--- config.mk ---
export PLATFORM = ihp-sg13g2
export DESIGN_NAME = pi_digit_scroller_flat
export DESIGN_NICKNAME = d
export VERILOG_FILES = /design/src/rtl/pi_digit_scroller_pkg.sv /design/src/rtl/pi_digit_scroller_if.sv /design/src/rtl/pi_digit_scroller_step_tick.sv /design/src/rtl/pi_digit_scroller.sv /design/src/flat_wrapper.sv
export SDC_FILE = /design/constraint.sdc
export NUM_CORES = 1
export LEC_CHECK = 0
export BUFFER_PORTS_ARGS = -buffer_cell sg13g2_buf_2
export CAP_MARGIN = 5
export CORE_AREA = 24 24 181 184
export CTS_BUF_LIST = sg13g2_buf_2 sg13g2_buf_4 sg13g2_buf_8
export CTS_CLUSTER_SIZE = 5
export DETAILED_ROUTE_END_ITERATION = 12
export DIE_AREA = 0 0 205 208
export PLACE_DENSITY = 0.81
export SYNTH_ARGS = -nofsm -noshare
export SYNTH_HDL_FRONTEND = slang
export SYNTH_SLANG_ARGS = --single-unit
--- constraint.sdc ---
create_clock -name clk -period 8.13 [get_ports clk]
set_input_delay 1.626 -clock clk [delete_from_list [all_inputs] [get_ports clk]]
set_output_delay 1.626 -clock clk [all_outputs]
set_load 0.02 [all_outputs]
--- src/rtl/pi_digit_scroller_pkg.sv ---
// Shared types, state encoding and modular address helpers for the pi digit scroller.
package pi_pkg;

    typedef logic [3:0] digit_t;

    typedef enum logic [1:0] {
        ST_IDLE   = 2'd0,
        ST_FETCH  = 2'd1,
        ST_DRAIN  = 2'd2,
        ST_COMMIT = 2'd3
    } state_t;

    localparam int PI_MAX_INDEX = 27640;

    function automatic logic [31:0] wrap_inc(input logic [31:0] a, input logic [31:0] max_idx);
        return (a >= max_idx) ? 32'd0 : a + 32'd1;
    endfunction

    function automatic logic [31:0] wrap_dec(input logic [31:0] a, input logic [31:0] max_idx);
        return (a == 32'd0) ? max_idx : a - 32'd1;
    endfunction

endpackage

--- src/rtl/pi_digit_scroller_if.sv ---
// Digit ROM read bus: the scroller drives the address, the ROM returns a digit a fixed latency later.
interface pi_digit_scroller_if #(
    parameter int INDEX_W = 17
);
    logic [INDEX_W-1:0] rd_addr;
    pi_pkg::digit_t     rd_data;

    modport master (output rd_addr, input rd_data);
    modport slave  (input rd_addr, output rd_data);
endinterface

--- src/rtl/pi_digit_scroller_step_tick.sv ---
// Step prescaler and pending-step merge: automatic ticks and manual requests collapse into one flag.
module pi_step_tick #(
    parameter int STEP_CYCLES = 33554432
) (
    input  logic clk,
    input  logic rst,
    input  logic pause,
    input  logic step_req,
    input  logic take,
    output logic pending
);
    localparam int TICK_W = (STEP_CYCLES > 1) ? $clog2(STEP_CYCLES) : 1;
    localparam logic [TICK_W-1:0] TICK_LAST = TICK_W'(STEP_CYCLES - 1);

    logic [TICK_W-1:0] r_tick;
    logic              r_pending;
    logic              w_auto;

    assign w_auto = ~pause && (r_tick == TICK_LAST);

    always_ff @(posedge clk or posedge rst) begin
        if (rst) begin
            r_tick    <= '0;
            r_pending <= 1'b0;
        end else begin
            if (!pause) begin
                r_tick <= w_auto ? '0 : r_tick + 1'b1;
            end
            // A new step landing in the same cycle the old one is taken must survive.
            r_pending <= w_auto | step_req | (r_pending & ~take);
        end
    end

    assign pending = r_pending;

endmodule

--- src/rtl/pi_digit_scroller.sv ---
// Scrolling window of N_DIGITS pi digits fetched from a latency-FETCH_LATENCY ROM, committed atomically.
// Define PI_SCROLL_DECPOINT_EN to mark the committed position of address 0 in dp_mask.
module pi_digit_scroller
    import pi_pkg::*;
#(
    parameter int N_DIGITS      = 8,
    parameter int INDEX_W       = 17,
    parameter int MAX_INDEX     = PI_MAX_INDEX,
    parameter int STEP_CYCLES   = 33554432,
    parameter int FETCH_LATENCY = 1
) (
    input  logic                  clk,
    input  logic                  rst,
    input  logic                  pause,
    input  logic                  dir,
    input  logic                  step_req,
    pi_digit_scroller_if.master   rom,
    output logic [4*N_DIGITS-1:0] digits,
    output logic [N_DIGITS-1:0]   dp_mask,
    output logic [INDEX_W-1:0]    base,
    output logic                  frame_valid
);
    localparam int SLOT_W = (N_DIGITS > 1) ? $clog2(N_DIGITS) : 1;
    localparam logic [SLOT_W-1:0] SLOT_LAST = SLOT_W'(N_DIGITS - 1);

    state_t                   r_state;
    state_t                   w_state_nxt;
    logic                     w_pending;
    logic                     w_take;
    logic                     w_fetch_adv;
    logic                     w_cap;
    logic [INDEX_W-1:0]       r_next_base;
    logic [INDEX_W-1:0]       r_rd_addr;
    logic [INDEX_W-1:0]       r_base;
    logic [INDEX_W-1:0]       w_stepped;
    logic [INDEX_W-1:0]       w_addr_inc;
    logic [SLOT_W-1:0]        r_issue_cnt;
    logic [SLOT_W-1:0]        r_cap_cnt;
    logic [FETCH_LATENCY-1:0] r_vld;
    digit_t                   r_shadow [N_DIGITS];
    logic [4*N_DIGITS-1:0]    w_shadow_flat;
    logic [4*N_DIGITS-1:0]    r_digits;
    logic                     r_frame_valid;

    pi_step_tick #(
        .STEP_CYCLES (STEP_CYCLES)
    ) u_step_tick (
        .clk      (clk),
        .rst      (rst),
        .pause    (pause),
        .step_req (step_req),
        .take     (w_take),
        .pending  (w_pending)
    );

    assign w_stepped  = dir ? INDEX_W'(wrap_dec(32'(r_next_base), 32'(MAX_INDEX)))
                            : INDEX_W'(wrap_inc(32'(r_next_base), 32'(MAX_INDEX)));
    assign w_addr_inc = INDEX_W'(wrap_inc(32'(r_rd_addr), 32'(MAX_INDEX)));
    assign w_cap      = r_vld[FETCH_LATENCY-1];

    always_comb begin
        w_shadow_flat = '0;
        for (int i = 0; i < N_DIGITS; i++) begin
            w_shadow_flat[4*i +: 4] = r_shadow[i];
        end
    end

    always_ff @(posedge clk or posedge rst) begin
        if (rst) begin
            r_state <= ST_FETCH;
        end else begin
            r_state <= w_state_nxt;
        end
    end

    always_comb begin
        w_state_nxt = r_state;
        w_take      = 1'b0;
        w_fetch_adv = 1'b0;
        case (r_state)
            ST_IDLE: begin
                if (w_pending) begin
                    w_take      = 1'b1;
                    w_state_nxt = ST_FETCH;
                end
            end
            ST_FETCH: begin
                if (r_issue_cnt == SLOT_LAST) begin
                    w_state_nxt = ST_DRAIN;
                end else begin
                    w_fetch_adv = 1'b1;
                end
            end
            ST_DRAIN: begin
                if (w_cap && (r_cap_cnt == SLOT_LAST)) begin
                    w_state_nxt = ST_COMMIT;
                end
            end
            ST_COMMIT: w_state_nxt = ST_IDLE;
            default:   w_state_nxt = ST_FETCH;
        endcase
    end

    // rd_addr is loaded with the stepped base on the accept edge, so FETCH cycle k already shows address k.
    always_ff @(posedge clk or posedge rst) begin
        if (rst) begin
            r_next_base   <= '0;
            r_rd_addr     <= '0;
            r_issue_cnt   <= '0;
            r_cap_cnt     <= '0;
            r_vld         <= '0;
            r_digits      <= '0;
            r_base        <= '0;
            r_frame_valid <= 1'b0;
            for (int i = 0; i < N_DIGITS; i++) begin
                r_shadow[i] <= '0;
            end
        end else begin
            r_vld[0] <= (r_state == ST_FETCH);
            for (int i = 1; i < FETCH_LATENCY; i++) begin
                r_vld[i] <= r_vld[i-1];
            end
            r_frame_valid <= (r_state == ST_COMMIT);
            if (w_take) begin
                r_next_base <= w_stepped;
                r_rd_addr   <= w_stepped;
                r_issue_cnt <= '0;
                r_cap_cnt   <= '0;
            end
            if (w_fetch_adv) begin
                r_rd_addr   <= w_addr_inc;
                r_issue_cnt <= r_issue_cnt + 1'b1;
            end
            if (w_cap) begin
                r_shadow[r_cap_cnt] <= rom.rd_data;
                r_cap_cnt           <= r_cap_cnt + 1'b1;
            end
            if (r_state == ST_COMMIT) begin
                r_digits <= w_shadow_flat;
                r_base   <= r_next_base;
            end
        end
    end

`ifdef PI_SCROLL_DECPOINT_EN
    logic [N_DIGITS-1:0] r_dp_shadow;
    logic [N_DIGITS-1:0] r_dp_mask;

    always_ff @(posedge clk or posedge rst) begin
        if (rst) begin
            r_dp_shadow <= '0;
            r_dp_mask   <= '0;
        end else begin
            if (r_state == ST_FETCH) begin
                r_dp_shadow[r_issue_cnt] <= (r_rd_addr == '0);
            end
            if (r_state == ST_COMMIT) begin
                r_dp_mask <= r_dp_shadow;
            end
        end
    end

    assign dp_mask = r_dp_mask;
`else
    assign dp_mask = '0;
`endif

    assign rom.rd_addr = r_rd_addr;
    assign digits      = r_digits;
    assign base        = r_base;
    assign frame_valid = r_frame_valid;

endmodule

--- src/flat_wrapper.sv ---
// flat-port wrapper written by rule: the top's interface ports become plain ports
module pi_digit_scroller_flat import pi_pkg::*;
#(
    parameter int N_DIGITS      = 8,
    parameter int INDEX_W       = 17,
    parameter int MAX_INDEX     = PI_MAX_INDEX,
    parameter int STEP_CYCLES   = 33554432,
    parameter int FETCH_LATENCY = 1
)
  (clk, rst, pause, dir, step_req, digits, dp_mask, base, frame_valid, rom_rd_addr, rom_rd_data);
  pi_digit_scroller_if #(.INDEX_W(INDEX_W)) rom_i ();
  input  logic clk;
  input  logic rst;
  input  logic pause;
  input  logic dir;
  input  logic step_req;
  output logic [4*N_DIGITS-1:0] digits;
  output logic [N_DIGITS-1:0] dp_mask;
  output logic [INDEX_W-1:0] base;
  output logic frame_valid;
  output wire logic [$bits(rom_i.rd_addr)-1:0] rom_rd_addr;
  input wire logic [$bits(rom_i.rd_data)-1:0] rom_rd_data;
  assign rom_rd_addr = rom_i.rd_addr;
  assign rom_i.rd_data = rom_rd_data;
  pi_digit_scroller #(.N_DIGITS(N_DIGITS), .INDEX_W(INDEX_W), .MAX_INDEX(MAX_INDEX), .STEP_CYCLES(STEP_CYCLES), .FETCH_LATENCY(FETCH_LATENCY)) u_core (.clk(clk), .rst(rst), .pause(pause), .dir(dir), .step_req(step_req), .rom(rom_i), .digits(digits), .dp_mask(dp_mask), .base(base), .frame_valid(frame_valid));
endmodule
==> impl_results.md, run 1 <==
- Status: finished with violations
- Failing checks: fanout limit
- Largest net degree at the start of global routing: 17
- Cell count after synthesis: 695
- Final nets: 837
- Register area share after synthesis: 55.28%
- Drt first pass iters: 5
- Final Core Density: 62.20%
- Post-CTS Resized: 0
- Iter 0 DRT Violations: 376
- Pins over their fanout limit: 1
- Slew HR: 80.96%
- Total GRT Usage: 7.997%
- Hold Path Class: reg -> reg
- Post-layout min period: 2.950 ns
- RSZ-0062 raised after global routing: no
- Largest fanout on the critical path: 8
- Kind of critical path: in -> async
- N_diodes: 0
- Cts bufs inserted: 49
- Syn_area_per_cell: 19.25 µm²
- Die width: 205 µm
- Avg WL per Cell: 30.24 µm
- WHS Endpoint: u_core.u_step_tick.r_tick[21]
- Placed Instances: 777
- Metal3 WL: 10600 µm
- Arrival @ worst endpoint: 3.06 ns
- Synth Register Bits: 151
- Number of vias per cell: 6.763
- Vias: 5647
- Tot Pwr: 3002 µW
- I/O Pins: 84
- CTS tree: built
- Worst Hold Launch: u_core.u_step_tick.r_tick[21]
- Max Cap Viol: 0
- Hold path cells: 1
- FP Rows: 41
- Clk_skew: 0.006713 ns
- Synth Flop Type: dfrbpq_1
- Leakage power: 0.6866 µW
- Setup TNS: 0 ns
- Num tapcells: 0
- Core Region: 24330 µm²
- Slew Limit Fails: 0
- Port Buffers: 75
- Clk pin slew, worst setup/hold paths: 0.02 ns
- Share of layout cells above drive strength 1: 16.29%
- Yosys top cell area share: 55.28%
- Yosys cell types: 37
- # hold bufs at CTS: 0
- Die Y-Extent: 208 µm
- Worst Tran Pin Value: 0.4775 ns
- Reg-to-reg slack, setup: 6.20 ns
- Skew-Pair Late Insertion Delay: 0.30 ns
- Final hold violation count: 0
- Die area: 42640 µm²
- Metal2 wire length: 13650 µm
- Pwr/cell area: 198.4 nW/µm²
- VDD IR max: 2.136 mV
- Antenna violations before repair: 0
- Clock sinks: 151
- H-Tree Level Count: 5
- Final ANT Viol Nets: 0
- Metal4 routed wirelength: 996 µm
- RR Startpoint: u_core.r_next_base[12]
- Top post-synthesis cells by area: dfrbpq_1 (55%), mux2_1 (10%), o21ai_1 (3.7%)
- R2r worst-path depth: 9
- Total wire length: 25250 µm
- First-pass GRT wire length: 39390 µm
- Post-synth design cell area: 13380 µm²
- Starting Density: 55.01%
- # DRC: 0
- Synth area leader: dfrbpq_1
- GRT overflow: 0
- # setup viols final: 0
- Worst path required time: 8.24 ns
- Root Buffer: buf_8
- Crit end category: async pin
- Reg2Reg Capture Point: u_core.rom.rd_addr[14]
- Worst Setup Start Kind: primary input
- Area Growth Syn to Fin: 13.07%
- Worst-case clock buffer depth: 3
- F_max: 339.0 MHz
- Gpl congestion: 0.5298
- Worst hold margin: 0.2791 ns
- Ys Warns: 1
- Vias in the first global route: 5607
- Final period util: 36.28%
- Fin cells: 835
- Dpl hpwl: 19070 µm
- Post-CTS setup buffer count: 0
## power breakdown
group | switching (µW) | total [µW] | internal, µW
Clock | 229 | 673 | 444
Combinational | 426 | 778 | 351
Sequential | 142 | 1550 | 1410
Total | 798 | 3000 | 2200
## metrics by stage
stage	setup WS, ns	cell area (µm²)
after floorplan	3.723	13430
after global placement	4.972	13930
after detailed placement	4.899	13930
after CTS	5.196	15130
after global routing	5.081	15130
final	5.180	15130
## Yosys cell counts (2+ instances only)
master,count
a22oi_1,9
o21ai_1,55
xnor2_1,22
nand2_1,57
or2_1,14
buf_8,6
nand2b_1,3
nand4_1,11
a21oi_1,35
a221oi_1,12
xor2_1,10
nor4_1,6
buf_1,41
nand3b_1,6
nor3_1,19
nand3_1,28
nor2_1,22
a21o_1,16
nor2b_1,7
and3_1,5
or3_1,2
and4_1,7
a21oi_2,3
nor2b_2,3
nor3_2,2
buf_2,12
buf_4,4
mux2_1,77
dfrbpq_1,151
and2_1,19
nor4_2,2
inv_1,24
## cells by family after synthesis
group           after synthesis  synth area share (%)
xor+xnor                     32                 3.471
flops                       151                 55.28
mux                          77                 10.44
other cells                   1               0.05424
compound gates              130                 9.977
buf+inv                      88                 5.844
simple gates                216                 14.93
## cell type report
class	count	area, µm²
multi-input combinational	455	5195
timing repair buffer	139	1145
clock inverter	9	48.99
inverter	24	130.6
sequential	151	7397
tie	8	58.06
clock buffer	49	1156
fill	1161	9195
## cell usage in the layout, fill, tap and decap left out, drive strengths merged, types with 14 or more instances in the layout
master	instances
inv	33
xnor2	22
nor2	23
nor3	21
a21o	16
or2	14
o21ai	55
nand3	28
nand2	57
mux2	77
dfrbpq	151
a21oi	38
buf	188
and2	19
## routing by layer
| metal | GRT usage (%) | part of all wire, % | up-vias |
|---|---|---|---|
| Metal5 | 0 | 0 | - |
| Metal4 | 0.09473 | 3.9 | 0 |
| Metal3 | 11.56 | 42 | 196 |
| Metal2 | 21.56 | 54 | 2639 |
| Metal1 | - | - | 2812 |
## worst max path at each step
stage                        endpoint  start
2_1_floorplan          u_core.base[0]    rst
3_3_place_gp    u_core.r_next_base[7]    rst
3_5_place_dp           u_core.base[8]    rst
4_1_cts        u_core.rom.rd_addr[15]    rst
5_1_grt                u_core.base[7]    rst
6_report               u_core.base[7]    rst
## flip-flops by register name, summed over array words and instances (netlist names)
name and count:
u_core.rom.rd_addr 17, u_core.u_step_tick.pending 1, u_core.r_next_base 17, u_core.base 17
u_core.r_vld 1, u_core.u_step_tick.r_tick 25, u_core.digits 32, u_core.r_issue_cnt 3
u_core.r_state 2, u_core.frame_valid 1, u_core.r_shadow 32, u_core.r_cap_cnt 3
## worst max-delay path, stage by stage
cell   delay (ns)
buf_2        0.06
inv_1        0.10
buf_1        0.19
buf_1        0.24
buf_1        0.23
buf_1        0.18
buf_1        0.19
buf_1        0.25
(Power assumes the default switching activity.)
==> run 2: changes to the inputs <==
--- a/config.mk
+++ b/config.mk
@@ -7,12 +7,12 @@
 export LEC_CHECK = 0
 export BUFFER_PORTS_ARGS = -buffer_cell sg13g2_buf_2
 export CAP_MARGIN = 5
-export CORE_AREA = 24 24 181 184
+export CORE_AREA = 24 24 183 186
 export CTS_BUF_LIST = sg13g2_buf_2 sg13g2_buf_4 sg13g2_buf_8
 export CTS_CLUSTER_SIZE = 5
 export DETAILED_ROUTE_END_ITERATION = 12
-export DIE_AREA = 0 0 205 208
-export PLACE_DENSITY = 0.81
+export DIE_AREA = 0 0 207 210
+export PLACE_DENSITY = 0.83
 export SYNTH_ARGS = -nofsm -noshare
 export SYNTH_HDL_FRONTEND = slang
 export SYNTH_SLANG_ARGS = --single-unit
==> constraint.sdc (replaced) <==
create_clock -name clk -period 2.5 [get_ports clk]
set_input_delay 0.5 -clock clk [delete_from_list [all_inputs] [get_ports clk]]
set_output_delay 0.5 -clock clk [all_outputs]
set_load 0.02 [all_outputs]
==> impl_results.md, run 2 (synthesized netlist as in run 1, its figures left out) <==
- Total GRT Usage: 7.174% (-0.82 points)
- Comb power frac: 25.5% (-0.4 points)
- N_diodes: 0 (unchanged)
- I/O Pins: 84 (unchanged)
- R2r worst-path depth: 8 (-1)
- Antenna violations before repair: 0 (unchanged)
- Hold Path Class: reg -> reg
- Final Core Density: 60.03% (-2.2 points)
- Final hold violation count: 0 (unchanged)
- # setup viols final: 0 (unchanged)
- Gpl congestion: 0.4902 (-7.5%)
- Reg-to-reg slack, setup: 0.75 ns (-5.45 ns)
- Largest net degree at the start of global routing: 17 (unchanged)
- # hold bufs at CTS: 0 (unchanged)
- Crit end category: flip-flop
- Pins over their fanout limit: 1 (unchanged)
- Worst path required time: 2.66 ns (-5.58 ns)
- Worst hold margin: 0.2719 ns (-0.007135 ns)
- Share of layout cells above drive strength 1: 16.63% (+0.34 points)
- FP Rows: 42 (+2.4%)
- Avg WL per Cell: 27.98 µm (-7.5%)
- Commonest non-fill, non-tap cell in the layout: dfrbpq_1
- Clk_skew: 0.007928 ns (+0.001215 ns)
- Placed Instances: 778 (+0.13%)
- Final nets: 838 (+0.12%)
- CTS tree: built
- RSZ-0062 raised after global routing: no
- # DRC: 0 (unchanged)
- Worst Setup Start Kind: flip-flop
- Grt peak-use layer: Metal2
- Drt first pass iters: 4 (-1)
- Dpl hpwl: 17240 µm (-9.6%)
- RR Startpoint: u_core.r_next_base[9]
- Largest fanout on the critical path: 8 (unchanged)
- GR Util Metal4: 0.2288% (+0.13 points)
- VDD IR max: 7.799 mV (+270%)
- Clock sinks: 151 (unchanged)
- Slew HR: 80.21% (-0.75 points)
- Status: finished with violations
- P_int: 7166 µW (+230%)
- Post-layout min period: 1.753 ns
- Area Growth Syn to Fin: 13.17% (about the same)
- Reg2Reg Capture Point: u_core.rom.rd_addr[6]
- Vias: 5385 (-4.6%)
- Critical path launch point: u_core.r_next_base[9]
- H-Tree Level Count: 5 (unchanged)
- Final ANT Viol Nets: 0 (unchanged)
- Number of vias per cell: 6.441 (-4.8%)
- Starting Density: 53.05% (-2.0 points)
- Vias in the first global route: 5445 (-2.9%)
- Cts bufs inserted: 49 (unchanged)
- Skew-Pair Late Insertion Delay: 0.30 ns (about the same)
- Clk pin slew, worst setup/hold paths: 0.02 ns (about the same)
- Die Y-Extent: 210 µm (+0.96%)
- Grt Metal2 use: 17.79% (-3.8 points)
- Arrival @ worst endpoint: 1.91 ns (-1.15 ns)
- Commonest non-fill, non-tap cells in the layout: dfrbpq_1 (151), mux2_1 (77), buf_2 (77), buf_1 (63), nand2_1 (57)
- Tot Pwr: 9699 µW (+220%)
- Switch Pwr: 2533 µW (+220%)
- Die width: 207 µm (+0.98%)
- Num tapcells: 0 (unchanged)
- Pwr/cell area: 640.5 nW/µm² (+220%)
- Switching Share: 26.11% (-0.45 points)
- F_max: 570.6 MHz
- Iter 0 DRT Violations: 300 (-20%)
- Kind of critical path: reg -> reg
- Post-CTS setup buffer count: 0 (unchanged)
- Total wire length: 23400 µm (-7.3%)
- Leakage power: 0.7384 µW (+7.5%)
- Global routing usage on Metal3: 11.32% (-0.24 points)
- Port Buffers: 75 (unchanged)
- GRT overflow: 0 (unchanged)
- Post-CTS Resized: 0 (unchanged)
- Die area: 43470 µm² (+1.9%)
- Worst Tran Pin Value: 0.4962 ns (+0.01871 ns)
- Worst-case clock buffer depth: 3 (unchanged)
- Final period util: 70.10%
- First-pass GRT wire length: 36590 µm (-7.1%)
- Part of the power in registers: 51.9% (+0.2 points)
- Setup TNS: 0 ns (unchanged)
- Hold path cells: 1 (unchanged)
- Clk network pwr share: 22.6% (+0.2 points)
- Worst Setup EP: u_core.rom.rd_addr[6]
- Fin cells: 836 (+0.12%)
- Failing checks: fanout limit
- Root Buffer: buf_8
- Max Cap Viol: 0 (unchanged)
- Slew Limit Fails: 0 (unchanged)
- Core Region: 25220 µm² (+3.7%)
[run 2: worst max-delay path, cell delays in order, from the launching register on]
cell and delay, ns:
dfrbpq_1 0.27, and3_1 0.18, a21oi_1 0.10, o21ai_1 0.32, buf_1 0.25, buf_1 0.16
nor3_1 0.07, o21ai_1 0.13, nand3_1 0.13
[run 2: layer usage]
metal,vias to the layer above,routed length (µm)
Metal1,2799,-
Metal2,2467,12230
Metal3,116,10200
Metal4,3,953
Metal5,-,14
[run 2: worst min path at each step]
stage / from / endpoint / slack, ns
finish: u_core.u_step_tick.r_tick[13] / u_core.u_step_tick.r_tick[13] / 0.27
global route: u_core.u_step_tick.r_tick[15] / u_core.u_step_tick.r_tick[15] / 0.29
CTS: u_core.u_step_tick.r_tick[13] / u_core.u_step_tick.r_tick[13] / 0.28
detailed placement: u_core.u_step_tick.r_tick[13] / u_core.u_step_tick.r_tick[13] / 0.27
global placement: u_core.u_step_tick.r_tick[21] / u_core.u_step_tick.r_tick[21] / 0.27
floorplan: u_core.u_step_tick.r_tick[12] / u_core.u_step_tick.r_tick[12] / 0.26
[run 2: power by group through the flow]
stage          Combinational, µW  Sequential (µW)  Clock, µW
6_report                    2470             5040       2200
3_3_place_gp                2430             5040          0
3_5_place_dp                2460             5060          0
2_1_floorplan               1620             5140          0
4_1_cts                     2490             5050       2210
5_1_grt                     2710             5130       2320
[run 2: final cells by class]
type                    instances  area [µm²]
fillers                      1231       10080
flip-flops and latches        151        7397
multi-input cells             455        5195
clock buffers                  49        1156
repair buffers                140        1156
inverters                      24       132.5
tie cells                       8       58.06
clock inverters                 9       48.99
[run 2: through the flow]
stage	area, µm²	setup WS, ns
final	15140	0.7474
after global routing	15140	0.5948
after CTS	15140	0.7833
after detailed placement	13940	0.6804
after global placement	13940	0.7212
after floorplan	13430	0.4795
==> run 3: changes to the inputs <==
--- a/config.mk
+++ b/config.mk
@@ -7,12 +7,12 @@
 export LEC_CHECK = 0
 export BUFFER_PORTS_ARGS = -buffer_cell sg13g2_buf_2
 export CAP_MARGIN = 5
-export CORE_AREA = 24 24 183 186
+export CORE_AREA = 24 24 181 184
 export CTS_BUF_LIST = sg13g2_buf_2 sg13g2_buf_4 sg13g2_buf_8
 export CTS_CLUSTER_SIZE = 5
 export DETAILED_ROUTE_END_ITERATION = 12
-export DIE_AREA = 0 0 207 210
-export PLACE_DENSITY = 0.83
+export DIE_AREA = 0 0 205 208
+export PLACE_DENSITY = 0.81
 export SYNTH_ARGS = -nofsm -noshare
 export SYNTH_HDL_FRONTEND = slang
 export SYNTH_SLANG_ARGS = --single-unit
==> constraint.sdc (replaced) <==
create_clock -name clk -period 1.8 [get_ports clk]
set_input_delay 0.36 -clock clk [delete_from_list [all_inputs] [get_ports clk]]
set_output_delay 0.36 -clock clk [all_outputs]
set_load 0.02 [all_outputs]
==> impl_results.md, run 3 (synthesized netlist as in run 1, its figures left out) <==
- Status: finished with violations
- Failing checks: fanout limit
- FP Rows: 41 (-2.4%)
- Cts bufs inserted: 49 (unchanged)
- Kind of critical path: reg -> reg
- I/O Pins: 84 (unchanged)
- Largest net degree at the start of global routing: 17 (unchanged)
- # DRC: 0 (unchanged)
- Port Buffers: 75 (unchanged)
- Final ANT Viol Nets: 0 (unchanged)
- N_diodes: 0 (unchanged)
- Final nets: 851 (+1.6%)
- Clock sinks: 151 (unchanged)
- Arrival @ worst endpoint: 1.72 ns (-0.19 ns)
- Most frequent CP cell: o21ai_1
- Pins over their fanout limit: 1 (unchanged)
- Worst Setup Start Kind: flip-flop
- Die width: 205 µm (-0.97%)
- Avg WL per Cell: 29.49 µm (+5.4%)
- Hold Path Class: in -> reg
- Core Region: 24330 µm² (-3.6%)
- Post-layout min period: 1.552 ns (-0.2008 ns)
- Dpl hpwl: 19030 µm (+10%)
- Place WS: 0.1084 ns (-0.5719 ns)
- Fin cells: 849 (+1.6%)
- Crit-path slowest cell: a221oi_1
- Pwr/cell area: 887.7 nW/µm² (+39%)
- First-pass GRT wire length: 39210 µm (+7.2%)
- Gpl congestion: 0.5364 (+9.4%)
- Die Y-Extent: 208 µm (-0.95%)
- Final worst setup slack: 0.2482 ns (-0.4992 ns)
- Slew HR: 81.38% (+1.2 points)
- Placed Instances: 791 (+1.7%)
- Root Buffer: buf_8
- Skew-Pair Late Insertion Delay: 0.30 ns (about the same)
- Leakage power: 0.6778 µW (-8.2%)
- # setup viols final: 0 (unchanged)
- Die area: 42640 µm² (-1.9%)
- R2r worst-path depth: 7 (-1)
- Post-CTS Resized: 0 (unchanged)
- Clk pin slew, worst setup/hold paths: 0.02 ns (about the same)
- Total wire length: 25040 µm (+7.0%)
- GRT overflow: 0 (unchanged)
- H-Tree Level Count: 5 (unchanged)
- Crit end category: flip-flop
- Hold path cells: 2 (+1)
- Iter 0 DRT Violations: 354 (+18%)
- Bufs and invs on worst path: 1 (-1)
- Grt peak-use layer: Metal2
- Post-CTS setup buffer count: 0 (unchanged)
- Final hold violation count: 0 (unchanged)
- Vias: 5703 (+5.9%)
- Setup TNS: 0 ns (unchanged)
- Tot Pwr: 13540 µW (+40%)
- Post-route cell area: 15250 µm² (+0.72%)
- Antenna violations before repair: 0 (unchanged)
- Worst-case clock buffer depth: 3 (unchanged)
- GR Util Metal4: 0.3263% (+0.097 points)
- Total GRT Usage: 7.979% (+0.80 points)
- Biggest cell delay along the critical path: 0.29 ns (-0.03 ns)
- Commonest non-fill, non-tap cells in the layout: dfrbpq_1 (151), buf_2 (79), mux2_1 (77), buf_1 (73), nand2_1 (57)
- Slew Limit Fails: 0 (unchanged)
- Stages on worst setup path: 7 (-1)
- Cell Chain, Critical Path: and3_1 > a21oi_1 > o21ai_1 > buf_1 > o21ai_1 > a221oi_1 > o21ai_1
- Global routing usage on Metal3: 11.62% (+0.30 points)
- Placed cell areas: 14050 µm² (+0.78%)
- Number of vias per cell: 6.717 (+4.3%)
- Max Cap Viol: 0 (unchanged)
- Worst path required time: 1.97 ns (-0.69 ns)
- Clk_skew: 0.005589 ns (-0.002339 ns)
- Drt first pass iters: 5 (+1)
- Share of layout cells above drive strength 1: 16.73% (+0.099 points)
- Final period util: 86.21% (+16 points)
- Grt Metal2 use: 21.16% (+3.4 points)
- CTS tree: built
- VDD IR max: 5.970 mV (-23%)
- # hold bufs at CTS: 0 (unchanged)
- Largest fanout on the critical path: 8 (unchanged)
- RSZ-0062 raised after global routing: no
- CP top delay family: compound AO/OA/AOI/OAI gates
- Worst Tran Pin Value: 0.4670 ns (-0.02926 ns)
- Starting Density: 55.01% (+2.0 points)
- Commonest non-fill, non-tap cell in the layout: dfrbpq_1
- Area Growth Syn to Fin: 13.98%
- Num tapcells: 0 (unchanged)
- Vias in the first global route: 5718 (+5.0%)
- F_max: 644.4 MHz (+13%)
run 3: changes by cell type in the layout (fill, tap and decap cells not counted), sizes merged:
cell,change
buf,+13
run 3: worst register-to-register path: cells and delay by family (launching register included):
kind	cells	stage delay [ns]
AO/OA/AOI/OAI	5	0.76
buffers and inverters	1	0.22
flip-flops	1	0.27
AND/OR/NAND/NOR	1	0.18
run 3: power breakdown:
| group | internal (µW) | switching (µW) |
|---|---|---|
| Clock | 2000 | 1030 |
| Combinational | 1600 | 1880 |
| Sequential | 6370 | 652 |
run 3: stage by stage:
stage               hold slack (ns)  utilization, %
floorplan                    0.2560               -
global placement             0.2665           57.75
detailed placement           0.2710           57.75
CTS                          0.1841           62.70
global route                 0.1796           62.70
finish                       0.2116           62.70
run 3: area by class of cell:
cell class	instances	area, µm²
Clock buffer	49	1156
Sequential cell	151	7397
Clock inverter	9	48.99
Inverter	24	136.1
Timing Repair Buffer	153	1261
Fill cell	1159	9074
Multi-Input combinational cell	455	5195
Tie cell	8	58.06
run 3: final timing paths:
check	startpoint	end	slack, ns
max	u_core.r_next_base[9]	u_core.rom.rd_addr[2]	0.25
min	pause	u_core.u_step_tick.r_tick[0]	0.21
max reg2reg	u_core.r_next_base[9]	u_core.rom.rd_addr[2]	0.25
min reg2reg	u_core.u_step_tick.r_tick[0]	u_core.u_step_tick.r_tick[0]	0.28
max in group asynchronous	rst	u_core.digits[14]	0.92
min in group asynchronous	rst	u_core.u_step_tick.r_tick[0]	0.29
run 3: metal layers:
layer	vias up	wire length (µm)
Metal3	238	10430
Metal5	-	21
Metal1	2830	-
Metal4	5	1371
Metal2	2630	13210
